===== src/rtl/ps2_keyb_rx_pkg.sv =====
// ps2_keyb_rx_pkg
//   Shared definitions for the PS/2 keyboard receiver: frame FSM state
//   encoding, the E0/F0 prefix byte values and the odd-parity check helper.
package ps2_keyb_rx_pkg;

  typedef enum logic [1:0] {
    ST_IDLE   = 2'd0,
    ST_DATA   = 2'd1,
    ST_PARITY = 2'd2,
    ST_STOP   = 2'd3
  } ps2_state_e;

  localparam logic [7:0] PS2_PREFIX_EXT = 8'hE0;
  localparam logic [7:0] PS2_PREFIX_BRK = 8'hF0;

  // PS/2 frames carry odd parity over the 8 data bits plus the parity bit.
  function automatic logic odd_parity_ok(input logic [7:0] data, input logic par);
    return ^{data, par};
  endfunction

endpackage


===== src/rtl/ps2_keyb_rx_line_filter.sv =====
// ps2_keyb_rx_line_filter
//   Brings the raw PS/2 clock into the clk domain (2-flop synchroniser), then
//   only accepts a new level after FILTER_LEN identical synchronised samples.
//   A falling edge of the filtered level gives a one-cycle fall_o pulse.
// Ports:
//   clk    in  system clock
//   rst    in  asynchronous reset, active-high (filtered level resets to 1)
//   raw_i  in  raw asynchronous line
//   fall_o out one-cycle pulse on each accepted high->low transition
module ps2_keyb_rx_line_filter #(
  parameter int FILTER_LEN = 8
) (
  input  logic clk,
  input  logic rst,
  input  logic raw_i,
  output logic fall_o
);

  localparam int CNT_W = $clog2(FILTER_LEN);

  logic [1:0]       sync_q, sync_d;
  logic             level_q, level_d;
  logic [CNT_W-1:0] cnt_q, cnt_d;
  logic             fall_q, fall_d;

  // Filter: count consecutive samples that disagree with the accepted level;
  // the FILTER_LEN-th disagreeing sample flips the level.
  always_comb begin
    sync_d = {sync_q[0], raw_i};
    if (sync_q[1] != level_q) begin
      if (cnt_q == CNT_W'(FILTER_LEN - 1)) begin
        level_d = sync_q[1];
        cnt_d   = '0;
      end else begin
        level_d = level_q;
        cnt_d   = cnt_q + CNT_W'(1);
      end
    end else begin
      level_d = level_q;
      cnt_d   = '0;
    end
    fall_d = level_q & ~level_d;
  end

  // Synchroniser, filter and edge-pulse registers.
  always_ff @(posedge clk or posedge rst) begin
    if (rst) begin
      sync_q  <= 2'b11;
      level_q <= 1'b1;
      cnt_q   <= '0;
      fall_q  <= 1'b0;
    end else begin
      sync_q  <= sync_d;
      level_q <= level_d;
      cnt_q   <= cnt_d;
      fall_q  <= fall_d;
    end
  end

  assign fall_o = fall_q;

endmodule


===== src/rtl/ps2_keyb_rx.sv =====
// ps2_keyb_rx
//   PS/2 keyboard receiver: deframes 11-bit device-to-host frames, strips
//   E0/F0 prefixes and presents one scancode per key event.
// Ports:
//   clk, rst         system clock, asynchronous active-high reset
//   clkps2, dataps2  raw PS/2 connector lines (asynchronous)
//   scancode         last decoded scancode (prefixes removed), held
//   extended         scancode was preceded by E0, held
//   released         scancode was preceded by F0, held
//   kb_int           1-cycle strobe: new scancode/extended/released valid
//   parity_err       1-cycle strobe: frame dropped on bad parity
//   frame_err        1-cycle strobe: frame dropped on bad stop bit or timeout
module ps2_keyb_rx
  import ps2_keyb_rx_pkg::*;
#(
  parameter int CLKFREQ_KHZ = 7000,
  parameter int FILTER_LEN  = 8,
  parameter int TIMEOUT_US  = 200
) (
  input  logic       clk,
  input  logic       rst,
  input  logic       clkps2,
  input  logic       dataps2,
  output logic [7:0] scancode,
  output logic       extended,
  output logic       released,
  output logic       kb_int,
  output logic       parity_err,
  output logic       frame_err
);

  localparam int TMO   = CLKFREQ_KHZ * TIMEOUT_US / 1000;
  localparam int TMO_W = $clog2(TMO + 1);

  logic             fall_s, data_s, tmo_hit_s;
  ps2_state_e       state_q, state_d;
  logic [1:0]       dsync_q, dsync_d;
  logic [2:0]       bit_cnt_q, bit_cnt_d;
  logic [7:0]       shift_q, shift_d;
  logic             par_q, par_d;
  logic [TMO_W-1:0] tmo_q, tmo_d;
  logic             ext_q, ext_d, brk_q, brk_d;
  logic [7:0]       scancode_q, scancode_d;
  logic             extended_q, extended_d, released_q, released_d;
  logic             kb_int_q, kb_int_d, parity_err_q, parity_err_d, frame_err_q, frame_err_d;

  ps2_keyb_rx_line_filter #(.FILTER_LEN(FILTER_LEN)) u_clk_filter (
    .clk    (clk),
    .rst    (rst),
    .raw_i  (clkps2),
    .fall_o (fall_s)
  );

  assign dsync_d = {dsync_q[0], dataps2};
  assign data_s  = dsync_q[1];
  // Counter value TMO-1 here means TMO cycles have elapsed since the last fall.
  assign tmo_hit_s = (state_q != ST_IDLE) && !fall_s && (tmo_q == TMO_W'(TMO - 1));

  // FSM state register.
  always_ff @(posedge clk or posedge rst) begin
    if (rst) begin
      state_q <= ST_IDLE;
    end else begin
      state_q <= state_d;
    end
  end

  // Next-state logic: advances on fall, aborts to IDLE on timeout.
  always_comb begin
    state_d = state_q;
    if (tmo_hit_s) begin
      state_d = ST_IDLE;
    end else if (fall_s) begin
      case (state_q)
        ST_IDLE:   state_d = data_s ? ST_IDLE : ST_DATA;
        ST_DATA:   state_d = (bit_cnt_q == 3'd7) ? ST_PARITY : ST_DATA;
        ST_PARITY: state_d = ST_STOP;
        ST_STOP:   state_d = ST_IDLE;
        default:   state_d = ST_IDLE;
      endcase
    end else begin
      state_d = state_q;
    end
  end

  // Output/datapath logic: shift register, timeout counter, prefix flags, strobes.
  always_comb begin
    bit_cnt_d    = bit_cnt_q;
    shift_d      = shift_q;
    par_d        = par_q;
    ext_d        = ext_q;
    brk_d        = brk_q;
    scancode_d   = scancode_q;
    extended_d   = extended_q;
    released_d   = released_q;
    kb_int_d     = 1'b0;
    parity_err_d = 1'b0;
    frame_err_d  = 1'b0;

    if ((state_q == ST_IDLE) || fall_s) begin
      tmo_d = '0;
    end else begin
      tmo_d = tmo_q + TMO_W'(1);
    end

    if (tmo_hit_s) begin
      frame_err_d = 1'b1;
      ext_d       = 1'b0;
      brk_d       = 1'b0;
    end else if (fall_s) begin
      case (state_q)
        ST_IDLE: bit_cnt_d = 3'd0;
        ST_DATA: begin
          shift_d   = {data_s, shift_q[7:1]};
          bit_cnt_d = bit_cnt_q + 3'd1;
        end
        ST_PARITY: par_d = data_s;
        ST_STOP: begin
          if (!data_s) begin
            frame_err_d = 1'b1;
            ext_d       = 1'b0;
            brk_d       = 1'b0;
          end else if (!odd_parity_ok(shift_q, par_q)) begin
            parity_err_d = 1'b1;
            ext_d        = 1'b0;
            brk_d        = 1'b0;
          end else if (shift_q == PS2_PREFIX_EXT) begin
            ext_d = 1'b1;
          end else if (shift_q == PS2_PREFIX_BRK) begin
            brk_d = 1'b1;
          end else begin
            scancode_d = shift_q;
            extended_d = ext_q;
            released_d = brk_q;
            kb_int_d   = 1'b1;
            ext_d      = 1'b0;
            brk_d      = 1'b0;
          end
        end
        default: bit_cnt_d = bit_cnt_q;
      endcase
    end else begin
      bit_cnt_d = bit_cnt_q;
    end
  end

  // Datapath and output registers.
  always_ff @(posedge clk or posedge rst) begin
    if (rst) begin
      dsync_q      <= 2'b11;
      bit_cnt_q    <= 3'd0;
      shift_q      <= 8'h00;
      par_q        <= 1'b0;
      tmo_q        <= '0;
      ext_q        <= 1'b0;
      brk_q        <= 1'b0;
      scancode_q   <= 8'h00;
      extended_q   <= 1'b0;
      released_q   <= 1'b0;
      kb_int_q     <= 1'b0;
      parity_err_q <= 1'b0;
      frame_err_q  <= 1'b0;
    end else begin
      dsync_q      <= dsync_d;
      bit_cnt_q    <= bit_cnt_d;
      shift_q      <= shift_d;
      par_q        <= par_d;
      tmo_q        <= tmo_d;
      ext_q        <= ext_d;
      brk_q        <= brk_d;
      scancode_q   <= scancode_d;
      extended_q   <= extended_d;
      released_q   <= released_d;
      kb_int_q     <= kb_int_d;
      parity_err_q <= parity_err_d;
      frame_err_q  <= frame_err_d;
    end
  end

  assign scancode   = scancode_q;
  assign extended   = extended_q;
  assign released   = released_q;
  assign kb_int     = kb_int_q;
  assign parity_err = parity_err_q;
  assign frame_err  = frame_err_q;

endmodule


===== config.mk =====
export PLATFORM = asap7
export DESIGN_NAME = ps2_keyb_rx
export DESIGN_NICKNAME = d
export VERILOG_FILES = /design/src/rtl/ps2_keyb_rx_pkg.sv /design/src/rtl/ps2_keyb_rx_line_filter.sv /design/src/rtl/ps2_keyb_rx.sv
export SDC_FILE = /design/constraint.sdc
export NUM_CORES = 1
export LEC_CHECK = 0
export BUFFER_PORTS_ARGS = -buffer_cell BUFx4_ASAP7_75t_R
export CAP_MARGIN = 0
export CORE_ASPECT_RATIO = 0.9
export CORE_UTILIZATION = 60
export CORNER = BC
export CTS_CLUSTER_SIZE = 8
export DETAILED_ROUTE_END_ITERATION = 16
export PLACE_DENSITY = 0.82
export SLEW_MARGIN = 30
export SYNTH_ARGS = -nofsm -noshare
export SYNTH_HDL_FRONTEND = slang
export SYNTH_SLANG_ARGS = --single-unit

===== constraint.sdc =====
# times in ps, capacitances in fF
create_clock -name clk -period 280 [get_ports clk]
set_input_delay 14 -clock clk [delete_from_list [all_inputs] [get_ports clk]]
set_output_delay 14 -clock clk [all_outputs]
set_load 1 [all_outputs]

==> Implementation_results.wiki, run 1 <==
{| class="wikitable"
! Metric !! Value
|-
| Result of the run || finished clean
|-
| Fraction of the yosys area taken by sequential cells || 55.78%
|-
| CP arrival || 264 ps
|-
| First-pass GRT wire length || 820 um
|-
| Actual slew at the worst max-slew pin || 84.09 ps
|-
| GRT overflow || 0
|-
| I/O Pins || 17
|-
| Final-layout setup total negative slack || 0 ps
|-
| Synth async-reset ratio || 100.0%
|-
| Synthesis-to-finish area growth || 18.26%
|-
| Achievable clock frequency || 4216 MHz
|-
| IR Drop Worst-Case VDD || 2.810 mV
|-
| Slowest cell on the critical path || DFFASRHQNx1_ASAP7_75t_R
|-
| Cell Area, Synth || 33.30 um2
|-
| Number of fill cells || 295
|-
| Total DRC errors in the routed layout || 0
|-
| Endpoint class of the critical path || flip-flop
|-
| Max H-tree Level || 2
|-
| Sort of element at the start of the critical path || flip-flop
|-
| Most frequent cell after synthesis || DFFASRHQNx1_ASAP7_75t_R
|-
| Horizontal extent of the die || 9.852 um
|-
| Vias in the first global route || 1860
|-
| Most frequent cell on the critical path || XNOR2x2_ASAP7_75t_R
|-
| Total number of nets in the final design || 291
|-
| Initial cell density of the core || 63.44%
|-
| Initial detailed-routing violation count || 52
|-
| Top cells by area in the synthesized netlist || DFFASRHQNx1_ASAP7_75t_R 56%, AND3x1_ASAP7_75t_R 5.5%, INVx1_ASAP7_75t_R 4.2%, AOI21x1_ASAP7_75t_R 3.9%, NAND2x1_ASAP7_75t_R 3.7%
|-
| Final setup slack of the worst path || 42.80 ps
|-
| Num CTS Buffers || 5
|-
| DRT M2 WL || 196 um
|-
| Largest incremental delay on the critical path || 63 ps
|-
| Most frequent cells after synthesis || 49 x DFFASRHQNx1_ASAP7_75t_R, 32 x INVx1_ASAP7_75t_R, 21 x AND3x1_ASAP7_75t_R, 14 x NAND2x1_ASAP7_75t_R, 12 x AO21x1_ASAP7_75t_R
|-
| Top FF cell, synth || DFFASRHQNx1_ASAP7_75t_R
|-
| Cell-by-cell listing of the critical path || XNOR2x2 > XNOR2x1 > XNOR2x2 > XNOR2x2 > NAND2x1 > BUFx3 > AOI21x1
|-
| Aggregate global-route resource usage || 7.141%
|-
| DIE HEIGHT || 9.067 um
|-
| Final weighted congestion of routability-driven global placement || 0.5761
|-
| Crit path max fanout || 13
|-
| M3 Routed Length || 223 um
|-
| Max-slew violation total from the final report || 0
|-
| Count of standard-cell rows || 25
|-
| Detail-routed net length per standard cell || 1.398 um
|-
| Clock latency reported for the late side of the worst-skew pair || 42 ps
|-
| Sum of net half-perimeters after detailed placement || 345.2 um
|-
| Class of the tightest hold or removal check || in2async
|-
| Number of port buffers || 16
|-
| Register bit count reported by yosys || 49
|-
| Pin count of the biggest net entering global routing || 50
|-
| Setup repair after global routing missed its margin || false
|-
| Post-place setup slack || 50.49 ps
|-
| Total of warnings raised by yosys || 1
|-
| Detailed-routing iteration count for the pre-antenna-repair pass || 4
|-
| Root buffer selected by CTS || BUFx2_ASAP7_75t_R
|-
| Cell taking the most area after synthesis || DFFASRHQNx1_ASAP7_75t_R
|-
| Hold Violations, Final || 0
|-
| Maximum capacitance violations || 0
|-
| Required time at the worst-slack endpoint || 307 ps
|-
| Clock period minus final worst setup slack || 237.2 ps
|-
| Distinct cells, synth || 23
|-
| Leakage power || 18.00 nW
|-
| Number of resized instances in the post-cts repair step || 0
|-
| M4 WL post-DR || 39 um
|-
| Number of clock sinks || 49
|-
| Setup-violating endpoint count in the final report || 0
|-
| Via count || 2060
|-
| Share of final-layout standard cells stronger than drive strength 1 || 24.04%
|-
| Worst setup path class || reg2reg
|-
| Maximum count of clock buffers along a single path || 2
|-
| Number of diodes added for antenna fixing || 0
|-
| Vias per inst || 6.113
|-
| Clock-pin slew on the worst setup and hold paths || 33 ps
|-
| Total Routed Length || 471 um
|-
| Average instance area after synthesis || 0.1563 um2
|-
| PwrDens || 8666 nW/um2
|-
| Worst setup slack for register-to-register paths || 43 ps
|-
| Yosys top cell area share || 55.78%
|-
| Tcrit/Tclk final || 84.71%
|-
| Clock Skew || 5.262 ps
|-
| CTS tree || built
|-
| Gate count after technology mapping || 213
|-
| Max-slew headroom || 73.72%
|-
| Area of the core || 52.49 um2
|-
| Remaining number of nets flagged by the antenna check after routing || 0
|-
| Overall die area || 89.33 um2
|}
## worst max-delay path, delay by kind of cell, from the launching register on
family                 cells  cell delay, ps
AND/OR/NAND/NOR            1              17
XOR/XNOR                   4             104
flip-flops                 1              63
AO/OA/AOI/OAI              1              10
buffers and inverters      1              25
## per-layer routing
| metal | share of wire [%] | track usage, % | vias to the layer above |
|---|---|---|---|
| M1 | - | - | 789 |
| M2 | 42 | 16.88 | 1162 |
| M3 | 47 | 13.56 | 94 |
| M4 | 8.3 | 2.347 | 15 |
| M5 | 2.5 | 2.232 | 0 |
| M6 | 0 | 0 | 0 |
| M7 | 0 | 0 | - |
## cells in the final DEF (no fill, tap or decap), drive strengths merged, types with 6 or more instances in the layout
cell type  Yosys  routed
AND2          11      11
AND3          21      21
AO21          12      12
AOI21         11      11
BUF            6      32
DFFASRHQN     49      49
INV           32      32
NAND2         14      14
OA21          11      11
OAI21          6       6
OR3           10      10
OR4            6       6
TIEHI          1      49
XNOR2          8       8
## power by group
group	internal (mW)	switching, mW
clock network	0.0449	0.0766
logic	0.0228	0.0212
registers	0.165	0.0108
total	0.233	0.109
## cell type report
type | instances | area (um2) | area share (%)
tap | 50 | 1.458 | 3.702
inverter | 32 | 1.400 | 3.554
timing repair buffer | 25 | 2.377 | 6.035
sequential | 49 | 18.57 | 47.17
clock buffer | 7 | 0.6124 | 1.555
tie | 49 | 2.143 | 5.442
multi-input combinational | 125 | 12.82 | 32.54
## sequential cells by signal, summed over array words and instances (netlist names), 2 cells and up
signal               cells
u_clk_filter.cnt_q       3
bit_cnt_q                3
tmo_q                   11
state_q                  2
scancode                 8
u_clk_filter.sync_q      2
dsync_q                  2
shift_q                  8
## stage by stage
step	power (mW)	area, um2	hold WS (ps)	std cells	utilization [%]
floorplan	0.2171	35.40	4.028	261	-
global placement	0.2218	38.26	20.26	323	72.89
detailed placement	0.2226	38.26	20.27	323	72.89
CTS	0.3431	39.38	9.315	337	75.03
global route	0.3526	39.38	5.908	337	75.03
finish	0.3413	39.38	5.864	337	75.03
## kinds of logic after synthesis
group                     synth area share (%)
other                                   0.1313
and+or+nand+nor                          18.96
DFF                                      55.78
buffers and inverters                    5.604
AOI/OAI and AO/OA                        13.22
xor gates and xnor gates                 6.305
## timing repair
action / CTS / global route
setup buffers: 0 / 0
endpoints found under the hold margin: 32 / 0
hold buffers: 7 / 0
setup endpoints to repair: 0 / 0
## worst paths after layout
check                                             from                      to  depth (start not counted)
worst min-delay path                               rst                tmo_q[5]                          4
worst max register to register              shift_q[4]                released                          7
worst max-delay path                        shift_q[4]                released                          7
max in group asynchronous                          rst  u_clk_filter.sync_q[0]                          4
worst min register to register  u_clk_filter.sync_q[0]  u_clk_filter.sync_q[1]                          1
min in group clk                                clkps2  u_clk_filter.sync_q[0]                          4
No activity file was read; power rests on OpenSTA's default activity.
==> run 2, diff against run 1 <==
clock period = 250 ps   (was 280 ps; I/O delays follow)
==> run 2 against run 1 <==
  * Combinational power rose by 14%
  * First-iteration DRC count grew 19%
  * Power up 15%
  * Global-route usage up 0.31 points
  * Clock power is 19% higher
  * Clock skew fell by 0.28 ps
  * Largest cell class unchanged
==> Implementation_results.wiki, run 2 (synthesis results as in run 1) <==
{| class="wikitable"
! Metric !! Value
|-
| Remaining number of nets flagged by the antenna check after routing || 0 (unchanged)
|-
| Maximum count of clock buffers along a single path || 2 (unchanged)
|-
| Vias in the first global route || 1893 (+1.8%)
|-
| Number of resized instances in the post-cts repair step || 0 (unchanged)
|-
| Sum of net half-perimeters after detailed placement || 374.7 um (+8.5%)
|-
| Setup-violating endpoint count in the final report || 0 (unchanged)
|-
| GRT overflow || 0 (unchanged)
|-
| RR Endpoint || tmo_q[10]
|-
| Horizontal extent of the die || 9.852 um (unchanged)
|-
| Clock Skew || 4.981 ps (-0.2812 ps)
|-
| Worst setup path class || reg2reg
|-
| PwrDens || 9836 nW/um2 (+14%)
|-
| Actual slew at the worst max-slew pin || 153.7 ps (+69.59 ps)
|-
| CTS tree || built
|-
| Total number of nets in the final design || 295 (+1.4%)
|-
| Aggregate global-route resource usage || 7.453% (+0.31 points)
|-
| Max H-tree Level || 2 (unchanged)
|-
| Vias per inst || 6.073 (-0.65%)
|-
| Number of diodes added for antenna fixing || 0 (unchanged)
|-
| Worst setup slack for register-to-register paths || 21 ps (-22 ps)
|-
| Count of standard-cell rows || 25 (unchanged)
|-
| IR Drop Worst-Case VDD || 2.916 mV (+3.8%)
|-
| Share of final-layout standard cells stronger than drive strength 1 || 25.34% (+1.3 points)
|-
| Synthesis-to-finish area growth || 19.39%
|-
| Clock latency reported for the late side of the worst-skew pair || 42 ps (about the same)
|-
| Final-layout setup total negative slack || 0 ps (unchanged)
|-
| Num CTS Buffers || 5 (unchanged)
|-
| Leakage power || 18.63 nW (+3.5%)
|-
| FF+latch area || 18.57 um2 (unchanged)
|-
| Root buffer selected by CTS || BUFx2_ASAP7_75t_R
|-
| Tcrit/Tclk final || 91.74% (+7.0 points)
|-
| Pin count of the biggest net entering global routing || 25 (-50%)
|-
| First-pass GRT wire length || 846 um (+3.2%)
|-
| Crit path max fanout || 5 (-8)
|-
| Sort of element at the start of the critical path || flip-flop
|-
| Number of fill cells || 246 (-17%)
|-
| # hold bufs at CTS || 6 (-1)
|-
| Placed Instances || 328 (+1.5%)
|-
| Required time at the worst-slack endpoint || 283 ps (-24 ps)
|-
| Final setup slack of the worst path || 20.64 ps (-22.16 ps)
|-
| Final weighted congestion of routability-driven global placement || 0.5436 (-5.6%)
|-
| Total DRC errors in the routed layout || 0 (unchanged)
|-
| Initial cell density of the core || 63.44% (unchanged)
|-
| Footprint of the multi-input gates || 12.82 um2 (unchanged)
|-
| Setup bufs post-CTS || 0 (unchanged)
|-
| M4 WL post-DR || 45 um (+15%)
|-
| Commonest cells after routing, fill and taps aside || 49 x DFFASRHQNx1_ASAP7_75t_R, 49 x TIEHIx1_ASAP7_75t_R, 32 x INVx1_ASAP7_75t_R, 21 x AND3x1_ASAP7_75t_R, 16 x BUFx4_ASAP7_75t_R
|-
| DRT M2 WL || 189 um (-3.6%)
|-
| Clock period minus final worst setup slack || 229.4 ps (-7.843 ps)
|-
| Overall die area || 89.33 um2 (unchanged)
|-
| Initial detailed-routing violation count || 62 (+19%)
|-
| I/O Pins || 17 (unchanged)
|-
| Post-place setup slack || 25.32 ps (-25.17 ps)
|-
| Number of port buffers || 16 (unchanged)
|-
| Finished Layout Cells || 342 (+1.5%)
|-
| Register with the most flip-flops || tmo_q
|-
| Total Routed Length || 489 um (+3.8%)
|-
| Area of the core || 52.49 um2 (unchanged)
|-
| Achievable clock frequency || 4360 MHz (+3.4%)
|-
| Class of the tightest hold or removal check || in2async
|-
| Hold Violations, Final || 0 (unchanged)
|-
| Clock-pin slew on the worst setup and hold paths || 32 ps (about the same)
|-
| DIE HEIGHT || 9.067 um (unchanged)
|-
| Max-slew violation total from the final report || 0 (unchanged)
|-
| M3 Routed Length || 241 um (+8.1%)
|-
| Number of clock sinks || 49 (unchanged)
|-
| Detail-routed net length per standard cell || 1.430 um (+2.3%)
|-
| CP arrival || 263 ps (about the same)
|-
| Max-slew headroom || 51.98% (-22 points)
|-
| Maximum capacitance violations || 0 (unchanged)
|-
| Flip-flop count of the largest register, all copies and words added || 11 (unchanged)
|-
| Cells on worst reg2reg path || 6 (-1)
|-
| Setup repair after global routing missed its margin || false
|-
| Result of the run || finished clean
|-
| Detailed-routing iteration count for the pre-antenna-repair pass || 2 (-2)
|-
| Launch point of the worst reg-to-reg path || tmo_q[1]
|-
| Endpoint class of the critical path || flip-flop
|-
| Via count || 2077 (+0.83%)
|}
-- run 2: critical path, cell delays in order, from the launching register on --
cell and delay (ps):
DFFASRHQNx1_ASAP7_75t_R 57, OR4x1_ASAP7_75t_R 38, OR3x1_ASAP7_75t_R 28, OR2x2_ASAP7_75t_R 24, OR4x1_ASAP7_75t_R 31, XOR2x2_ASAP7_75t_R 26
AND2x2_ASAP7_75t_R 14
-- run 2: cell type report --
class	count	share of cell area [%]
inverters	32	3.520
well taps	50	3.667
clock inverters	1	0.1834
flip-flops and latches	49	46.72
multi-input cells	125	32.23
repair buffers	29	6.747
clock buffers	7	1.540
tie cells	49	5.391
-- run 2: where the power goes --
part,total (mW),internal [mW],leakage [nW],switching [mW]
clock network,0.145,0.0526,0.462,0.0921
logic,0.0500,0.0256,13.2,0.0243
registers,0.196,0.185,4.97,0.0116
-- run 2: metrics by stage --
step / power [mW] / utilization (%) / hold WS, ps / area (um2)
6_report: 0.3911 / 75.75 / 8.110 / 39.76
5_1_grt: 0.4032 / 75.75 / 6.980 / 39.76
4_1_cts: 0.3909 / 75.75 / 7.970 / 39.76
3_5_place_dp: 0.2499 / 73.61 / 18.77 / 38.64
3_3_place_gp: 0.2491 / 73.61 / 18.77 / 38.64
2_1_floorplan: 0.2432 / - / 2.528 / 35.40
-- run 2: worst max-delay path by stage --
stage	start	end	slack, ps	cells after the start
floorplan	tmo_q[0]	tmo_q[10]	29	6
global placement	tmo_q[1]	tmo_q[10]	28	6
detailed placement	tmo_q[1]	tmo_q[10]	25	6
CTS	tmo_q[1]	tmo_q[10]	22	6
global route	tmo_q[1]	tmo_q[10]	16	6
finish	tmo_q[1]	tmo_q[10]	21	6
-- run 2: layer usage --
layer,GRT usage (%),vias to the layer above,share of wire [%]
M7,0,-,0
M6,0,0,0
M5,2.629,0,2.5
M4,2.166,15,9.2
M3,15.05,125,49
M2,16.59,1140,39
M1,-,797,-
==> run 3, diff against run 2 <==
--- a/config.mk
+++ b/config.mk
@@ -9,4 +9,6 @@
 export CAP_MARGIN = 0
+export CELL_PAD_IN_SITES_DETAIL_PLACEMENT = 1
+export CELL_PAD_IN_SITES_GLOBAL_PLACEMENT = 2
 export CORE_ASPECT_RATIO = 0.9
-export CORE_UTILIZATION = 60
+export CORE_UTILIZATION = 43
 export CORNER = BC
@@ -14,3 +16,3 @@
 export DETAILED_ROUTE_END_ITERATION = 16
-export PLACE_DENSITY = 0.82
+export PLACE_DENSITY = 0.83
 export SLEW_MARGIN = 30
@@ -18,2 +20,4 @@
 export SYNTH_HDL_FRONTEND = slang
+export SYNTH_HIERARCHICAL = 1
+export SYNTH_MINIMUM_KEEP_SIZE = 0
 export SYNTH_SLANG_ARGS = --single-unit
--- a/constraint.sdc
+++ b/constraint.sdc
@@ -4,2 +4,2 @@
 set_output_delay 12.5 -clock clk [all_outputs]
-set_load 1 [all_outputs]
+set_load 2 [all_outputs]
==> run 3 against run 2 <==
  * Final cell count increased by 6.4%
  * Sequential cell count is the same
  * Cell area rose by 5.6%
  * Synthesized cell count rose by 6.1%
  * Non-clock buffer count rose by 4
  * Hold slack got worse by 4.7 ps
  * Wire length grew 5.9%
  * Area after synthesis up 6.7%
  * Largest cell class unchanged
==> Implementation_results.wiki, run 3 <==
{| class="wikitable"
! Metric !! Value
|-
| Area of the core || 79.55 um2 (+52%)
|-
| Clock Skew || 4.014 ps (-0.9675 ps)
|-
| Endpoint class of the critical path || flip-flop
|-
| Share of final-layout standard cells stronger than drive strength 1 || 29.14% (+3.8 points)
|-
| Initial detailed-routing violation count || 65 (+4.8%)
|-
| Setup repair after global routing missed its margin || false
|-
| Yosys top cell area share || 52.26% (-3.5 points)
|-
| Maximum capacitance violations || 0 (unchanged)
|-
| # hold bufs at CTS || 8 (+2)
|-
| DRT M2 WL || 207 um (+9.5%)
|-
| First-pass GRT wire length || 938 um (+11%)
|-
| DIE HEIGHT || 10.63 um (+17%)
|-
| Commonest cells after routing, fill and taps aside || 49 x DFFASRHQNx1_ASAP7_75t_R, 49 x TIEHIx1_ASAP7_75t_R, 34 x INVx1_ASAP7_75t_R, 19 x AOI21x1_ASAP7_75t_R, 16 x BUFx4_ASAP7_75t_R
|-
| Horizontal extent of the die || 11.58 um (+18%)
|-
| RR Endpoint || scancode[5]
|-
| Max-slew headroom || 74.37% (+22 points)
|-
| Final-layout setup total negative slack || 0 ps (unchanged)
|-
| Average instance area after synthesis || 0.1573 um2 (+0.60%)
|-
| Number of port buffers || 16 (unchanged)
|-
| Worst setup path class || reg2reg
|-
| Synthesis-to-finish area growth || 18.09%
|-
| Class of the tightest hold or removal check || in2async
|-
| Maximum count of clock buffers along a single path || 2 (unchanged)
|-
| Achievable clock frequency || 4163 MHz (-4.5%)
|-
| Largest incremental delay on the critical path || 57 ps (about the same)
|-
| Fraction of the yosys area taken by sequential cells || 52.26% (-3.5 points)
|-
| Clock period minus final worst setup slack || 240.2 ps (+10.86 ps)
|-
| Detailed-routing iteration count for the pre-antenna-repair pass || 3 (+1)
|-
| Launching element of the worst setup path || shift_q[4]
|-
| Leakage power || 19.60 nW (+5.2%)
|-
| Count of standard-cell rows || 31 (+24%)
|-
| Max H-tree Level || 2 (unchanged)
|-
| Clock-pin slew on the worst setup and hold paths || 34 ps (+2 ps)
|-
| Vias in the first global route || 2103 (+11%)
|-
| Pin count of the biggest net entering global routing || 32 (+28%)
|-
| Setup bufs post-CTS || 0 (unchanged)
|-
| Slowest cell on the critical path || DFFASRHQNx1_ASAP7_75t_R
|-
| Most frequent cells after synthesis || 49 x DFFASRHQNx1_ASAP7_75t_R, 34 x INVx1_ASAP7_75t_R, 19 x AOI21x1_ASAP7_75t_R, 13 x OA211x2_ASAP7_75t_R
|-
| Actual slew at the worst max-slew pin || 82.02 ps (-71.65 ps)
|-
| Most frequent cell after synthesis || DFFASRHQNx1_ASAP7_75t_R
|-
| Worst-case hold slack || 3.397 ps (-4.714 ps)
|-
| Flip-flop count of the largest register, all copies and words added || 11 (unchanged)
|-
| Final core area utilization || 52.77% (-23 points)
|-
| Sum of net half-perimeters after detailed placement || 394.1 um (+5.2%)
|-
| Total of warnings raised by yosys || 33 (+32)
|-
| Tcrit/Tclk final || 96.09% (+4.3 points)
|-
| CTS tree || built
|-
| Initial cell density of the core || 44.68% (-19 points)
|-
| Register with the most flip-flops || tmo_q
|-
| Top FF cell, synth || DFFASRHQNx1_ASAP7_75t_R
|-
| IR Drop Worst-Case VDD || 3.098 mV (+6.2%)
|-
| GRT overflow || 0 (unchanged)
|-
| Launch point of the worst reg-to-reg path || shift_q[4]
|-
| Cell taking the most area after synthesis || DFFASRHQNx1_ASAP7_75t_R
|-
| Total DRC errors in the routed layout || 0 (unchanged)
|-
| Setup-violating endpoint count in the final report || 0 (unchanged)
|-
| Final weighted congestion of routability-driven global placement || 0.4992 (-8.2%)
|-
| Remaining number of nets flagged by the antenna check after routing || 0 (unchanged)
|-
| Result of the run || finished clean
|-
| Total number of nets in the final design || 305 (+3.4%)
|-
| Sort of element at the start of the critical path || flip-flop
|-
| Cell Area, Synth || 35.55 um2 (+6.7%)
|-
| Crit path max fanout || 11 (+6)
|-
| Synth async-reset ratio || 100.0% (unchanged)
|-
| Required time at the worst-slack endpoint || 278 ps (-5 ps)
|-
| Detail-routed net length per standard cell || 1.423 um (-0.47%)
|-
| Max-slew violation total from the final report || 0 (unchanged)
|-
| Cells on worst reg2reg path || 7 (+1)
|-
| Number of diodes added for antenna fixing || 0 (unchanged)
|-
| Most frequent cell on the critical path || XNOR2x1_ASAP7_75t_R
|-
| Aggregate global-route resource usage || 5.753% (-1.7 points)
|-
| Distinct cells, synth || 31 (+35%)
|-
| Cell-by-cell listing of the critical path || XOR2x1 > XNOR2x1 > XNOR2x1 > AND3x1 > OA211x2 > OAI21x1 > AOI21x1
|-
| M4 WL post-DR || 30 um (-33%)
|-
| Root buffer selected by CTS || BUFx2_ASAP7_75t_R
|-
| M3 Routed Length || 271 um (+12%)
|-
| Clock latency reported for the late side of the worst-skew pair || 43 ps (about the same)
|-
| Top cells by area in the synthesized netlist || DFFASRHQNx1_ASAP7_75t_R 52%, AOI21x1_ASAP7_75t_R 6.2%, OA211x2_ASAP7_75t_R 4.3%, INVx1_ASAP7_75t_R 4.2%, AND2x2_ASAP7_75t_R 3.0%
|-
| Overall die area || 123.1 um2 (+38%)
|-
| Vias per inst || 5.648 (-7.0%)
|-
| I/O Pins || 17 (unchanged)
|-
| Gate count after technology mapping || 226 (+6.1%)
|-
| Via count || 2056 (-1.0%)
|-
| Register bit count reported by yosys || 49 (unchanged)
|-
| Worst setup slack for register-to-register paths || 10 ps (-11 ps)
|-
| Number of fill cells || 552 (+120%)
|-
| Number of clock sinks || 49 (unchanged)
|-
| Total Routed Length || 518 um (+5.9%)
|-
| CP arrival || 268 ps (+6 ps)
|-
| Num CTS Buffers || 5 (unchanged)
|-
| PwrDens || 9881 nW/um2 (+0.46%)
|-
| Hold Violations, Final || 0 (unchanged)
|-
| Number of resized instances in the post-cts repair step || 0 (unchanged)
|}
run 3: cells by family (layout without fill, tap and decap cells):
family / count (synthesis) / in the layout / synth area share (%)
other: 2 / 49 / 0.2461
buffers and inverters: 46 / 75 / 7.383
AND/OR/NAND/NOR: 63 / 63 / 16.57
AO/OA/AOI/OAI: 53 / 53 / 17.31
XOR/XNOR: 13 / 13 / 6.235
flip-flops: 49 / 49 / 52.26
run 3: where the power goes:
| group | switching, mW | internal (mW) |
|---|---|---|
| Sequential | 0.0230 | 0.187 |
| Combinational | 0.0280 | 0.0284 |
| Clock | 0.0980 | 0.0507 |
run 3: cell type report:
cell class	count	area (um2)	share of cell area [%]
tie cells	49	2.143	5.106
repair buffers	33	3.003	7.155
multi-input cells	129	14.26	33.97
flip-flops and latches	49	18.57	44.25
clock inverters	2	0.1604	0.3821
clock buffers	6	0.5395	1.285
inverters	34	1.487	3.543
well taps	62	1.808	4.307
run 3: worst max-delay path by stage:
| stage | to | depth (start not counted) |
|---|---|---|
| 2_1_floorplan | tmo_q[9] | 6 |
| 3_3_place_gp | released | 7 |
| 3_5_place_dp | scancode[4] | 7 |
| 4_1_cts | scancode[0] | 7 |
| 5_1_grt | scancode[6] | 7 |
| 6_report | scancode[5] | 7 |
run 3: stage by stage:
| stage | instance area [um2] | power (mW) | setup WS (ps) | instances |
|---|---|---|---|---|
| after CTS | 41.98 | 0.4192 | 9.498 | 364 |
| after floorplan | 37.60 | 0.2691 | 31.17 | 273 |
| after global placement | 40.69 | 0.2686 | 18.98 | 348 |
| after global routing | 41.98 | 0.4320 | 1.637 | 364 |
| after detailed placement | 40.69 | 0.2692 | 15.36 | 348 |
| final | 41.98 | 0.4148 | 9.786 | 364 |
run 3: per-layer routing:
metal | track usage [%] | vias to the layer above | part of all wire (%)
M6 | 0 | 0 | 0
M7 | 0 | - | 0
M5 | 1.446 | 0 | 1.7
M2 | 12.37 | 1175 | 40
M4 | 1.750 | 10 | 5.8
M1 | - | 823 | -
M3 | 12.36 | 48 | 52
run 3: worst max-delay path: cells and delay by family, from the launching register on:
kind / cells / cell delay, ps
compound gates: 3 / 79
xor+xnor: 3 / 68
flops: 1 / 57
simple gates: 1 / 20
